## src/rtl/uart_pkg.sv

```systemverilog
// Shared UART definitions: FSM state codes, default clock/baud and frame lengths.
package uart_pkg;

  localparam int unsigned DefFclk  = 100000000;
  localparam int unsigned DefFuart = 9600;

  localparam int unsigned FrameBits       = 10;
  localparam int unsigned FrameBitsParity = 11;

  localparam logic [2:0] StIdle   = 3'd0;
  localparam logic [2:0] StStart  = 3'd1;
  localparam logic [2:0] StData   = 3'd2;
  localparam logic [2:0] StParity = 3'd3;
  localparam logic [2:0] StStop   = 3'd4;

endpackage

```

## src/rtl/uart_baud_tick.sv

```systemverilog
// Bit-period timer: one-clock tick every BIT_DIV+1 clocks while enabled, cleared when disabled.
module uart_baud_tick #(
  parameter int unsigned BIT_DIV = 9
) (
  input  logic clk,
  input  logic rst_n,
  input  logic enable,
  output logic tick
);

  localparam logic [15:0] DivMax = 16'(BIT_DIV);

  logic [15:0] cnt_q;

  always_ff @(posedge clk) begin
    if (!rst_n || !enable) begin
      cnt_q <= '0;
    end else if (cnt_q == DivMax) begin
      cnt_q <= '0;
    end else begin
      cnt_q <= cnt_q + 16'd1;
    end
  end

  assign tick = enable && (cnt_q == DivMax);

endmodule

```

## src/rtl/uart_tx.sv

```systemverilog
// 8N1 UART transmitter; define UART_TX_PARITY_EN to insert an even-parity bit before the stop bit.
module uart_tx
  import uart_pkg::*;
#(
  parameter int unsigned Fclk    = DefFclk,
  parameter int unsigned Fuart   = DefFuart,
  parameter int unsigned BIT_DIV = (Fclk / Fuart) - 1
) (
  input  logic       clk_Tx,
  input  logic       rst_n,
  input  logic [7:0] data_in,
  input  logic       tx_start,
  output logic       Tx_out,
  output logic       busy,
  output logic       done
);

  logic [2:0] state_q, state_d;
  logic [7:0] shift_q, shift_d;
  logic [2:0] idx_q, idx_d;
  logic       tx_q, tx_d;
  logic       busy_q, busy_d;
  logic       done_q, done_d;
  logic       tick;
`ifdef UART_TX_PARITY_EN
  logic       parity_q, parity_d;
`endif

  uart_baud_tick #(
    .BIT_DIV(BIT_DIV)
  ) u_baud (
    .clk   (clk_Tx),
    .rst_n (rst_n),
    .enable(state_q != StIdle),
    .tick  (tick)
  );

  always_comb begin
    state_d = state_q;
    shift_d = shift_q;
    idx_d   = idx_q;
    tx_d    = tx_q;
    busy_d  = busy_q;
    done_d  = 1'b0;
`ifdef UART_TX_PARITY_EN
    parity_d = parity_q;
`endif
    case (state_q)
      StIdle: begin
        if (tx_start) begin
          state_d = StStart;
          shift_d = data_in;
          idx_d   = 3'd0;
          tx_d    = 1'b0;
          busy_d  = 1'b1;
`ifdef UART_TX_PARITY_EN
          parity_d = ^data_in;
`endif
        end
      end
      StStart: begin
        if (tick) begin
          state_d = StData;
          tx_d    = shift_q[0];
          shift_d = {1'b0, shift_q[7:1]};
        end
      end
      StData: begin
        if (tick) begin
          if (idx_q == 3'd7) begin
`ifdef UART_TX_PARITY_EN
            state_d = StParity;
            tx_d    = parity_q;
`else
            state_d = StStop;
            tx_d    = 1'b1;
`endif
          end else begin
            idx_d   = idx_q + 3'd1;
            tx_d    = shift_q[0];
            shift_d = {1'b0, shift_q[7:1]};
          end
        end
      end
`ifdef UART_TX_PARITY_EN
      StParity: begin
        if (tick) begin
          state_d = StStop;
          tx_d    = 1'b1;
        end
      end
`endif
      StStop: begin
        // Frame ends here; the done cycle is IDLE, so a new start is accepted right after.
        if (tick) begin
          state_d = StIdle;
          busy_d  = 1'b0;
          done_d  = 1'b1;
          tx_d    = 1'b1;
        end
      end
      default: begin
        state_d = StIdle;
        busy_d  = 1'b0;
        tx_d    = 1'b1;
      end
    endcase
  end

  always_ff @(posedge clk_Tx) begin
    if (!rst_n) begin
      state_q <= StIdle;
      shift_q <= '0;
      idx_q   <= '0;
      tx_q    <= 1'b1;
      busy_q  <= 1'b0;
      done_q  <= 1'b0;
`ifdef UART_TX_PARITY_EN
      parity_q <= 1'b0;
`endif
    end else begin
      state_q <= state_d;
      shift_q <= shift_d;
      idx_q   <= idx_d;
      tx_q    <= tx_d;
      busy_q  <= busy_d;
      done_q  <= done_d;
`ifdef UART_TX_PARITY_EN
      parity_q <= parity_d;
`endif
    end
  end

  assign Tx_out = tx_q;
  assign busy   = busy_q;
  assign done   = done_q;

endmodule
```

## config.mk

```make
export PLATFORM = asap7
export DESIGN_NAME = uart_tx
export DESIGN_NICKNAME = d
export VERILOG_FILES = /design/src/rtl/uart_pkg.sv /design/src/rtl/uart_baud_tick.sv /design/src/rtl/uart_tx.sv
export SDC_FILE = /design/constraint.sdc
export NUM_CORES = 1
export LEC_CHECK = 0
export BUFFER_PORTS_ARGS = -buffer_cell BUFx4_ASAP7_75t_R
export CORE_ASPECT_RATIO = 1.75
export CORE_MARGIN = 1.5
export CORE_UTILIZATION = 54
export CORNER = BC
export DETAILED_ROUTE_END_ITERATION = 16
export MAX_ROUTING_LAYER = M5
export PLACE_DENSITY = 0.77
export SLEW_MARGIN = 20
export SYNTH_ARGS = -nofsm -noshare
export SYNTH_HDL_FRONTEND = slang
export SYNTH_HIERARCHICAL = 1
export SYNTH_MINIMUM_KEEP_SIZE = 0
export SYNTH_SLANG_ARGS = --single-unit
```

## constraint.sdc

```tcl
# times in ps, capacitances in fF
create_clock -name clk_Tx -period 269 [get_ports clk_Tx]
set_clock_uncertainty 5 [all_clocks]
set_input_delay 53.8 -clock clk_Tx [delete_from_list [all_inputs] [get_ports clk_Tx]]
set_output_delay 53.8 -clock clk_Tx [all_outputs]
set_load 1 [all_outputs]
```

==> results of run 1 <==
[cell families (layout without fill, tap and decap cells)]
kind of cell           count (synthesis)  in the layout
AND/OR/NAND/NOR                       81             81
AO/OA/AOI/OAI                         43             43
flip-flops                            33             33
buffers and inverters                 23             43
XOR/XNOR                               5              5
[worst register-to-register path, stage delays in order (launching register included)]
cell and delay [ps]:
DFFHQNx1_ASAP7_75t_R 47, OR4x1_ASAP7_75t_R 30, OR4x1_ASAP7_75t_R 31, NOR2x1_ASAP7_75t_R 9
AND2x2_ASAP7_75t_R 25, NOR2x1_ASAP7_75t_R 18, AOI21x1_ASAP7_75t_R 12, OA211x2_ASAP7_75t_R 25
AND4x1_ASAP7_75t_R 23, OA21x2_ASAP7_75t_R 15
[worst max path at each step]
stage,startpoint,endpoint,slack (ps),cells after the start
floorplan,u_baud/cnt_q[0],state_q[2],9,10
global placement,u_baud/cnt_q[2],state_q[2],26,9
detailed placement,u_baud/cnt_q[2],state_q[2],21,9
CTS,u_baud/cnt_q[2],state_q[2],22,9
global route,u_baud/cnt_q[2],state_q[2],15,9
finish,u_baud/cnt_q[2],state_q[2],20,9
[power by group through the flow]
stage	Combinational (mW)	Clock, mW	Sequential, mW
2_1_floorplan	0.0385	0	0.203
3_3_place_gp	0.0487	0	0.202
3_5_place_dp	0.0494	0	0.202
4_1_cts	0.0496	0.144	0.195
5_1_grt	0.0518	0.149	0.196
6_report	0.0495	0.143	0.195
[flip-flops by register name, summed over array words and instances (netlist names)]
signal and cells:
Tx_out 1, busy 1, done 1, idx_q 3
shift_q 8, state_q 3, u_baud/cnt_q 16
[cell type report]
cell class              count  share of cell area, %
clock buffers               8                   3.13
inverters                  15                   2.42
multi-input cells         129                   48.0
flip-flops and latches     33                   33.3
well taps                  64                   6.46
repair buffers             20                   6.71
[Yosys cell counts]
| cell | number |
|---|---|
| OR4x1_ASAP7_75t_R | 6 |
| AO21x2_ASAP7_75t_R | 1 |
| AND5x1_ASAP7_75t_R | 1 |
| INVx1_ASAP7_75t_R | 14 |
| NAND2x2_ASAP7_75t_R | 1 |
| OR3x1_ASAP7_75t_R | 12 |
| AOI21x1_ASAP7_75t_R | 3 |
| AND2x2_ASAP7_75t_R | 7 |
| AND4x1_ASAP7_75t_R | 3 |
| DFFHQNx1_ASAP7_75t_R | 33 |
| AND2x4_ASAP7_75t_R | 5 |
| NAND2x1_ASAP7_75t_R | 21 |
| OA211x2_ASAP7_75t_R | 17 |
| BUFx2_ASAP7_75t_R | 4 |
| AOI211x1_ASAP7_75t_R | 7 |
| OAI21x1_ASAP7_75t_R | 6 |
| AND3x2_ASAP7_75t_R | 6 |
| AO21x1_ASAP7_75t_R | 5 |
| INVx4_ASAP7_75t_R | 1 |
| XNOR2x2_ASAP7_75t_R | 2 |
| AND3x1_ASAP7_75t_R | 8 |
| OA21x2_ASAP7_75t_R | 3 |
| OR2x2_ASAP7_75t_R | 2 |
| NOR2x1_ASAP7_75t_R | 7 |
| OR5x1_ASAP7_75t_R | 2 |
| AOI221x1_ASAP7_75t_R | 1 |
| BUFx6f_ASAP7_75t_R | 4 |
| XOR2x2_ASAP7_75t_R | 3 |
[per-layer routing]
metal / share of wire [%] / wire, um
M4: 4.1 / 18
M5: 3.2 / 14
M6: 0 / 0
M7: 0 / 0
M2: 32 / 143
M3: 60 / 266
[per-stage QoR]
stage / hold WS (ps) / instance area, um^2
floorplan: 33.2 / 25.0
global placement: 34.6 / 28.0
detailed placement: 34.4 / 28.0
CTS: 25.4 / 28.9
global route: 25.3 / 28.9
finish: 26.5 / 28.9
==> out/results.md, run 1 <==
| Metric | This run | Unit |
|:---|:---|:---|
| Run status | finished clean | - |
| Via Count | 1,654 | - |
| Count of endpoints failing hold in the final timing report | 0 | - |
| Die Width | 8.15 | um |
| Final sum of negative setup slack | 0 | ps |
| Distinct cell type count of the synthesized netlist | 28 | - |
| Portion of the post-synthesis area used by sequential elements | 38.4 | % |
| Area of the multi-input gates | 13.9 | um^2 |
| Number of H-tree levels | 2 | - |
| Share of the synthesized area in compound gates (AO/OA/AOI/OAI) | 21.2 | % |
| Area used by sequential logic in the layout | 9.62 | um^2 |
| Maximum clock path buffer count | 2 | - |
| Via count of the first global-routing pass | 1,705 | - |
| Number of placed instances, taps included | 261 | - |
| Share of total power in combinational logic | 12.8 | % |
| Post-synthesis simple-gate area fraction | 30.9 | % |
| Final critical-path setup slack | 20.4 | ps |
| Starting DRT DRC Count | 65 | - |
| Data arrival time at the worst-slack endpoint | 273 | ps |
| Top Family by Delay on Critical Path | simple AND/OR/NAND/NOR gates | - |
| Endpoint of the worst register-to-register path | state_q[2] | - |
| Core Footprint | 44.3 | um^2 |
| HPWL reported at the end of detailed placement | 347 | um |
| Number of buffers inserted by post-CTS setup repair | 0 | - |
| Worst path cell trace | OR4x1 -> OR4x1 -> NOR2x1 -> AND2x2 -> NOR2x1 -> AOI21x1 -> OA211x2 -> AND4x1 -> OA21x2 | - |
| Worst setup slack after placement | 21.0 | ps |
| Number of antenna-violating nets in the routed design | 0 | - |
| Hold Path Stages | 2 | - |
| Remaining design rule violation count | 0 | - |
| Layer with the highest usage | M3 | - |
| MaxCap Viol Count | 0 | - |
| RD Place Congestion | 0.537 | - |
| Cell internal pwr | 0.295 | mW |
| Post-cts resize count | 0 | - |
| Clock slew seen by the registers of the worst setup and hold paths | 23 | ps |
| Dominant cells by area after synthesis | DFFHQNx1_ASAP7_75t_R, OA211x2_ASAP7_75t_R, NAND2x1_ASAP7_75t_R | - |
| Global-route track usage on M4 | 1.74 | % |
| Most common library cell in the layout ignoring fill and taps | DFFHQNx1_ASAP7_75t_R | - |
| TritonCTS clock tree | done | - |
| Number of cell rows | 32 | - |
| CTS Root Buffer Type | BUFx2_ASAP7_75t_R | - |
| Endpoint class of the critical path | register | - |
| Congestion Overflow GR | 0 | - |
| Yosys warning count | 33 | - |
| Startpoint of the most critical hold path | rst_n | - |
| Cell accounting for the most synthesized area | DFFHQNx1_ASAP7_75t_R | - |
| Peak supply drop | 6.31 | mV |
| Type of origin of the critical path | register | - |
| Reg-to-reg slack, setup | 20 | ps |
| Share of cells above drive strength 1 | 37.1 | % |
| Nets@finish | 215 | - |
| Total routing resource utilization after global routing | 7.53 | % |
| M3 global-route usage | 13.9 | % |
| Area growth from synthesis to layout | 15.3 | % |
| Total setup violations reported at the end of the flow | 0 | - |
| CTS buffer count | 5 | - |
| Total wirelength of the detailed-routed design | 443 | um |
| GR Util M2 | 9.88 | % |
| Dominant combinational cell family by area after synthesis | simple AND/OR/NAND/NOR gates | - |
| Final cell utilization of the core | 65.2 | % |
| Fraction of power consumed by sequential logic | 50.3 | % |
| Most frequent cells in the layout | DFFHQNx1_ASAP7_75t_R, NAND2x1_ASAP7_75t_R, OA211x2_ASAP7_75t_R, INVx1_ASAP7_75t_R, BUFx4_ASAP7_75t_R | - |
| Per-instance average area after synthesis | 0.135 | um^2 |
| Vias per Instance | 6.15 | - |
| Final critical path time including I/O delays and setup | 249 | ps |
| Count of hold-fix buffers inserted at cts | 0 | - |
| Final clock period utilization by the worst path | 92.4 | % |
| Switch Pwr | 0.0925 | mW |
| Required time at the endpoint of the critical path | 294 | ps |
| Clock network fraction of design power | 37.0 | % |
| Count of pins on the block boundary | 14 | - |
| Max Fclk | 4020 | MHz |
| Worst flop-to-flop path startpoint | u_baud/cnt_q[2] | - |
| Area share of fa/ha/maj cells after synthesis | 0 | % |
| XOR/XNOR share of the synthesized area | 3.20 | % |
| Maximum number of pins on one net before global-route repair | 17 | - |
| DIE HEIGHT | 12.0 | um |
| Count of antenna diodes in the layout | 0 | - |
| CP Max Fanout | 10 | - |
| Number of buffer and inverter stages on the critical path | 0 | - |
| Area share of the largest cell type after synthesis | 38.4 | % |
| Total power divided by cell area | 13,400 | nW/um^2 |
| Number of cell instances on the worst register-to-register path | 9 | - |
| Post-detailed-route wirelength per cell | 1.65 | um |
| Fillcell total | 244 | - |
| Leak | 17.3 | nW |
| Die area | 97.8 | um^2 |
| Max-slew headroom | 76.9 | % |
| Switching Fraction | 23.9 | % |
| Count of pins over their slew limit | 0 | - |
| Hold EP | Tx_out | - |
| Kind of critical path | register to register | - |
| Register bit total from synthesis | 33 | - |
| Overall power consumption | 0.388 | mW |
| Area of the mapped netlist | 25.0 | um^2 |
| Port buffer count | 13 | - |
| Number of detailed-route iterations in the first pass | 3 | - |
| Delay contributed by the slowest stage of the critical path | 47 | ps |
| First-pass GRT wire length | 759 | um |
| CTS Sinks | 33 | - |
| Setup repair after global routing missed its margin | no | - |
| Worst-margin pin slew | 74.1 | ps |
| Mapped Cells | 185 | - |
| Path class of the lowest-slack min-delay path | input port to register | - |
| Worst-skew pair later-pin latency | 38 | ps |
| Standard cell with the maximum stage delay on the critical path | DFFHQNx1_ASAP7_75t_R | - |
| Synth Net Count | 196 | - |
| Post-Layout Cell Count | 269 | - |
| Starting density of the core | 56.5 | % |
Note: power is estimated with default switching activity, not from simulation.
==> inputs of run 2 (changes only) <==
CORE_UTILIZATION = 55   (was 54)
CTS_BUF_LIST = BUFx8_ASAP7_75t_R   (was unset)
PLACE_DENSITY = unset   (was 0.77)
PLACE_DENSITY_LB_ADDON = 0.05   (was unset)
SLEW_MARGIN = unset   (was 20)
==> out/results.md, run 2 (synthesis gave the netlist of run 1 again) <==
| Metric | This run | Unit |
|:---|:---|:---|
| Switch Pwr | 0.0923 | mW |
| Endpoint class of the critical path | register | - |
| HPWL reported at the end of detailed placement | 330 | um |
| CTS Sinks | 33 | - |
| Starting DRT DRC Count | 32 | - |
| Total wirelength of the detailed-routed design | 432 | um |
| Number of detailed-route iterations in the first pass | 4 | - |
| Area growth from synthesis to layout | 16.1 | % |
| Clock slew seen by the registers of the worst setup and hold paths | 11 | ps |
| Type of origin of the critical path | register | - |
| Starting density of the core | 57.1 | % |
| Peak supply drop | 8.59 | mV |
| Count of antenna diodes in the layout | 0 | - |
| Final critical path time including I/O delays and setup | 243 | ps |
| DRT M2 WL | 147 | um |
| Via Count | 1,681 | - |
| MaxCap Viol Count | 0 | - |
| Maximum clock path buffer count | 2 | - |
| Post-detailed-route wirelength per cell | 1.61 | um |
| Required time at the endpoint of the critical path | 292 | ps |
| Kind of critical path | register to register | - |
| Standard cell with the maximum stage delay on the critical path | DFFHQNx1_ASAP7_75t_R | - |
| Worst-skew pair later-pin latency | 35 | ps |
| Die area | 96.6 | um^2 |
| Total routing resource utilization after global routing | 7.45 | % |
| TritonCTS clock tree | done | - |
| Most frequent cells in the layout | DFFHQNx1_ASAP7_75t_R, NAND2x1_ASAP7_75t_R, OA211x2_ASAP7_75t_R, INVx1_ASAP7_75t_R, BUFx4_ASAP7_75t_R | - |
| Nets@finish | 215 | - |
| Remaining design rule violation count | 0 | - |
| Number of cell rows | 32 | - |
| Data arrival time at the worst-slack endpoint | 265 | ps |
| Run status | finished clean | - |
| CP Max Fanout | 10 | - |
| Cell internal pwr | 0.319 | mW |
| Vias per Instance | 6.27 | - |
| Max-slew headroom | 76.9 | % |
| Area of the multi-input gates | 13.9 | um^2 |
| Fillcell total | 219 | - |
| Worst setup slack after placement | 23.5 | ps |
| Post-cts resize count | 0 | - |
| Top register by number of flip-flops | u_baud/cnt_q | - |
| Core Footprint | 43.9 | um^2 |
| Share of cells above drive strength 1 | 36.3 | % |
| Number of buffers inserted by post-CTS setup repair | 0 | - |
| Count of pins over their slew limit | 0 | - |
| Maximum number of pins on one net before global-route repair | 17 | - |
| Switching Fraction | 22.4 | % |
| Via count of the first global-routing pass | 1,695 | - |
| Share of total power in combinational logic | 12.0 | % |
| RD Place Congestion | 0.556 | - |
| Final clock period utilization by the worst path | 90.2 | % |
| First-pass GRT wire length | 722 | um |
| Number of buffer and inverter stages on the critical path | 0 | - |
| Total setup violations reported at the end of the flow | 0 | - |
| Fraction of power consumed by sequential logic | 47.9 | % |
| Area used by sequential logic in the layout | 9.62 | um^2 |
| M3 WL | 251 | um |
| Registers with the highest flip-flop counts | u_baud/cnt_q (16), shift_q (8) | - |
| Most common library cell in the layout ignoring fill and taps | DFFHQNx1_ASAP7_75t_R | - |
| Total M4 wirelength after detailed routing | 17 | um |
| Number of flip-flops in the largest register | 16 | - |
| Final sum of negative setup slack | 0 | ps |
| Number of antenna-violating nets in the routed design | 0 | - |
| Count of hold-fix buffers inserted at cts | 0 | - |
| CTS buffer count | 5 | - |
| Congestion Overflow GR | 0 | - |
| Path class of the lowest-slack min-delay path | input port to register | - |
| Total power divided by cell area | 14,200 | nW/um^2 |
| Count of endpoints failing hold in the final timing report | 0 | - |
| Top Family by Delay on Critical Path | simple AND/OR/NAND/NOR gates | - |
| Leak | 17.6 | nW |
| Delay contributed by the slowest stage of the critical path | 44 | ps |
| Worst-margin pin slew | 73.9 | ps |
| Clock network fraction of design power | 40.1 | % |
| Port buffer count | 13 | - |
| Count of pins on the block boundary | 14 | - |
| Setup repair after global routing missed its margin | no | - |
| Final critical-path setup slack | 26.5 | ps |
| Max Fclk | 4120 | MHz |
| Die Width | 8.10 | um |
| Number of H-tree levels | 2 | - |
| CTS Root Buffer Type | BUFx8_ASAP7_75t_R | - |
| Hold slack | 31.5 | ps |
| Worst path cell trace | OR4x1 -> OR4x1 -> NOR2x1 -> AND2x2 -> NOR2x1 -> AOI21x1 -> OA211x2 -> AND4x1 -> OA21x2 | - |
| DIE HEIGHT | 11.9 | um |
==> run 2: cell count changes in the layout (fill, tap and decap cells not counted), sizes merged <==
cell | previous run | this run
INV | 15 | 16
BUF | 28 | 26
==> run 2: worst register-to-register path: cells and delay by family, from the launching register on <==
| kind | cells | stage delay (ps) |
|---|---|---|
| simple gates | 6 | 135 |
| flops | 1 | 44 |
| compound gates | 3 | 52 |
==> run 2: power groups by stage <==
stage	Clock [mW]	Combinational [mW]	Sequential, mW
4_1_cts	0.166	0.0496	0.197
6_report	0.165	0.0493	0.197
5_1_grt	0.171	0.0516	0.197
3_5_place_dp	0	0.0493	0.202
2_1_floorplan	0	0.0385	0.203
3_3_place_gp	0	0.0488	0.202
==> run 2: final timing paths <==
kind / start / end / slack, ps / cells past startpoint
max: u_baud/cnt_q[2] / state_q[2] / 26 / 9
min: rst_n / Tx_out / 31 / 2
max reg2reg: u_baud/cnt_q[2] / state_q[2] / 26 / 9
min reg2reg: shift_q[6] / shift_q[6] / 35 / 1
==> run 2: routing by layer <==
layer | global-route usage, % | up-vias | share of wire [%]
M1 | - | 690 | -
M4 | 1.80 | 14 | 3.9
M6 | - | 0 | 0
M3 | 13.8 | 39 | 58
M2 | 9.61 | 938 | 34
M5 | 2.19 | 0 | 3.7
M7 | - | - | 0
==> run 2: stage by stage <==
stage / cell area [um^2] / instances / total power [mW] / utilization, %
2_1_floorplan: 25.0 / 185 / 0.241 / -
3_3_place_gp: 28.0 / 261 / 0.251 / 63.8
3_5_place_dp: 28.0 / 261 / 0.252 / 63.8
4_1_cts: 29.1 / 268 / 0.413 / 66.3
5_1_grt: 29.1 / 268 / 0.420 / 66.3
6_report: 29.1 / 268 / 0.411 / 66.3
==> run 2: cell type report <==
type / count / share of cell area, %
Clock inverter: 1 / 0.150
Sequential cell: 33 / 33.1
Timing Repair Buffer: 20 / 6.67
Inverter: 15 / 2.41
Clock buffer: 6 / 3.61
Tap cell: 64 / 6.42
Multi-Input combinational cell: 129 / 47.6
==> inputs of run 3 (changes only) <==
CAP_MARGIN = 10   (was unset)
MAX_ROUTING_LAYER = unset   (was M5)
==> out/results.md, run 3 (synthesis gave the netlist of run 1 again) <==
| Metric | This run | Unit |
|:---|:---|:---|
| Fillcell total | 232 | - |
| Area growth from synthesis to layout | 16.4 | % |
| Kind of critical path | register to register | - |
| Hold slack | 31.4 | ps |
| Worst flop-to-flop path startpoint | u_baud/cnt_q[2] | - |
| Count of endpoints failing hold in the final timing report | 0 | - |
| Final cell utilization of the core | 66.5 | % |
| Maximum number of pins on one net before global-route repair | 17 | - |
| MaxCap Viol Count | 0 | - |
| Share of cells above drive strength 1 | 36.6 | % |
| Total setup violations reported at the end of the flow | 0 | - |
| Post-cts resize count | 0 | - |
| Total power divided by cell area | 14,300 | nW/um^2 |
| Endpoint class of the critical path | register | - |
| Final critical-path setup slack | 26.7 | ps |
| Number of antenna-violating nets in the routed design | 0 | - |
| Nets@finish | 215 | - |
| HPWL reported at the end of detailed placement | 346 | um |
| Most frequent cells in the layout | DFFHQNx1_ASAP7_75t_R, NAND2x1_ASAP7_75t_R, OA211x2_ASAP7_75t_R, INVx1_ASAP7_75t_R, BUFx4_ASAP7_75t_R | - |
| Type of origin of the critical path | register | - |
| Number of flip-flops in the largest register | 16 | - |
| Max-slew headroom | 76.8 | % |
| TritonCTS clock tree | done | - |
| Total M4 wirelength after detailed routing | 19 | um |
| Final critical path time including I/O delays and setup | 242 | ps |
| Number of buffers inserted by post-CTS setup repair | 0 | - |
| CTS Root Buffer Type | BUFx8_ASAP7_75t_R | - |
| Core Footprint | 43.9 | um^2 |
| Starting density of the core | 57.1 | % |
| CTS Sinks | 33 | - |
| CTS buffer count | 5 | - |
| Clock slew seen by the registers of the worst setup and hold paths | 11 | ps |
| Delay contributed by the slowest stage of the critical path | 43 | ps |
| First-pass GRT wire length | 751 | um |
| Final sum of negative setup slack | 0 | ps |
| Run status | finished clean | - |
| Most common library cell in the layout ignoring fill and taps | DFFHQNx1_ASAP7_75t_R | - |
| DRT M2 WL | 150 | um |
| Number of placed instances, taps included | 261 | - |
| M3 WL | 258 | um |
| RD Place Congestion | 0.540 | - |
| Final non-filler cell area | 29.1 | um^2 |
| Worst-margin pin slew | 74.1 | ps |
| Peak supply drop | 5.92 | mV |
| Endpoint of the worst register-to-register path | state_q[2] | - |
| Count of pins on the block boundary | 14 | - |
| Starting DRT DRC Count | 18 | - |
| Path class of the lowest-slack min-delay path | input port to register | - |
| Leak | 17.6 | nW |
| Die area | 96.6 | um^2 |
| Maximum clock path buffer count | 2 | - |
| DIE HEIGHT | 11.9 | um |
| Setup crit start | u_baud/cnt_q[2] | - |
| Total wirelength of the detailed-routed design | 448 | um |
| Registers with the highest flip-flop counts | u_baud/cnt_q (16), shift_q (8) | - |
| Top register by number of flip-flops | u_baud/cnt_q | - |
| Number of cell instances on the worst register-to-register path | 9 | - |
| Count of pins over their slew limit | 0 | - |
| Count of antenna diodes in the layout | 0 | - |
| Setup repair after global routing missed its margin | no | - |
| Overall power consumption | 0.418 | mW |
| Final clock period utilization by the worst path | 90.1 | % |
| Reg-to-reg slack, setup | 27 | ps |
| Via Count | 1,660 | - |
| Number of H-tree levels | 2 | - |
| Cell Area, Placed | 28.0 | um^2 |
| Worst path cell trace | OR4x1 -> OR4x1 -> NOR2x1 -> AND2x2 -> NOR2x1 -> AOI21x1 -> OA211x2 -> AND4x1 -> OA21x2 | - |
| Count of hold-fix buffers inserted at cts | 0 | - |
| Required time at the endpoint of the critical path | 292 | ps |
| Highest Signal Layer | M5 | - |
| Post-detailed-route wirelength per cell | 1.67 | um |
| End of the critical path | state_q[2] | - |
| Worst-skew pair later-pin latency | 36 | ps |
| CP Max Fanout | 10 | - |
| Port buffer count | 13 | - |
| Max Fclk | 4130 | MHz |
| Die Width | 8.10 | um |
| Via count of the first global-routing pass | 1,680 | - |
| Data arrival time at the worst-slack endpoint | 265 | ps |
| Post-Layout Cell Count | 269 | - |
| Number of detailed-route iterations in the first pass | 2 | - |
| Vias per Instance | 6.17 | - |
| Number of cell rows | 32 | - |
| Remaining design rule violation count | 0 | - |
| Worst setup slack after placement | 23.7 | ps |
| Congestion Overflow GR | 0 | - |
| Total routing resource utilization after global routing | 6.00 | % |
| Standard cell with the maximum stage delay on the critical path | DFFHQNx1_ASAP7_75t_R | - |
-- run 3: changes by cell type in the layout (fill, tap and decap cells not counted) --
| cell | change |
|---|---|
| INVx3_ASAP7_75t_R | +1 |
-- run 3: power by group --
group / total (mW) / leakage, nW / internal [mW] / switching [mW]
registers: 0.197 / 5.38 / 0.193 / 0.00368
logic: 0.0495 / 11.3 / 0.0243 / 0.0252
clock network: 0.172 / 0.978 / 0.103 / 0.0683
-- run 3: worst max-delay path: cells and delay by family (launching register included) --
family	cells	cell delay (ps)
flops	1	43
simple gates	6	133
compound gates	3	52
-- run 3: routing by layer --
layer	vias to the layer above	GRT usage, %
M6	0	0
M4	15	1.89
M1	691	-
M2	910	10.1
M3	44	14.5
M5	0	2.27
M7	-	0
-- run 3: area by class of cell --
cell class                      instances  area (um^2)  share of cell area (%)
Inverter                               15        0.700                    2.40
Sequential cell                        33         9.62                    33.0
Clock buffer                            6         1.05                    3.60
Clock inverter                          2        0.117                   0.400
Multi-Input combinational cell        129         13.9                    47.5
Timing Repair Buffer                   20         1.94                    6.65
Tap cell                               64         1.87                    6.40
-- run 3: worst min-delay path by stage --
stage	from	to	slack, ps	depth (start not counted)
after floorplan	shift_q[0]	shift_q[0]	33	1
after global placement	shift_q[5]	shift_q[5]	34	1
after detailed placement	shift_q[4]	shift_q[4]	35	1
after CTS	rst_n	Tx_out	31	2
after global routing	rst_n	Tx_out	31	2
final	rst_n	Tx_out	31	2
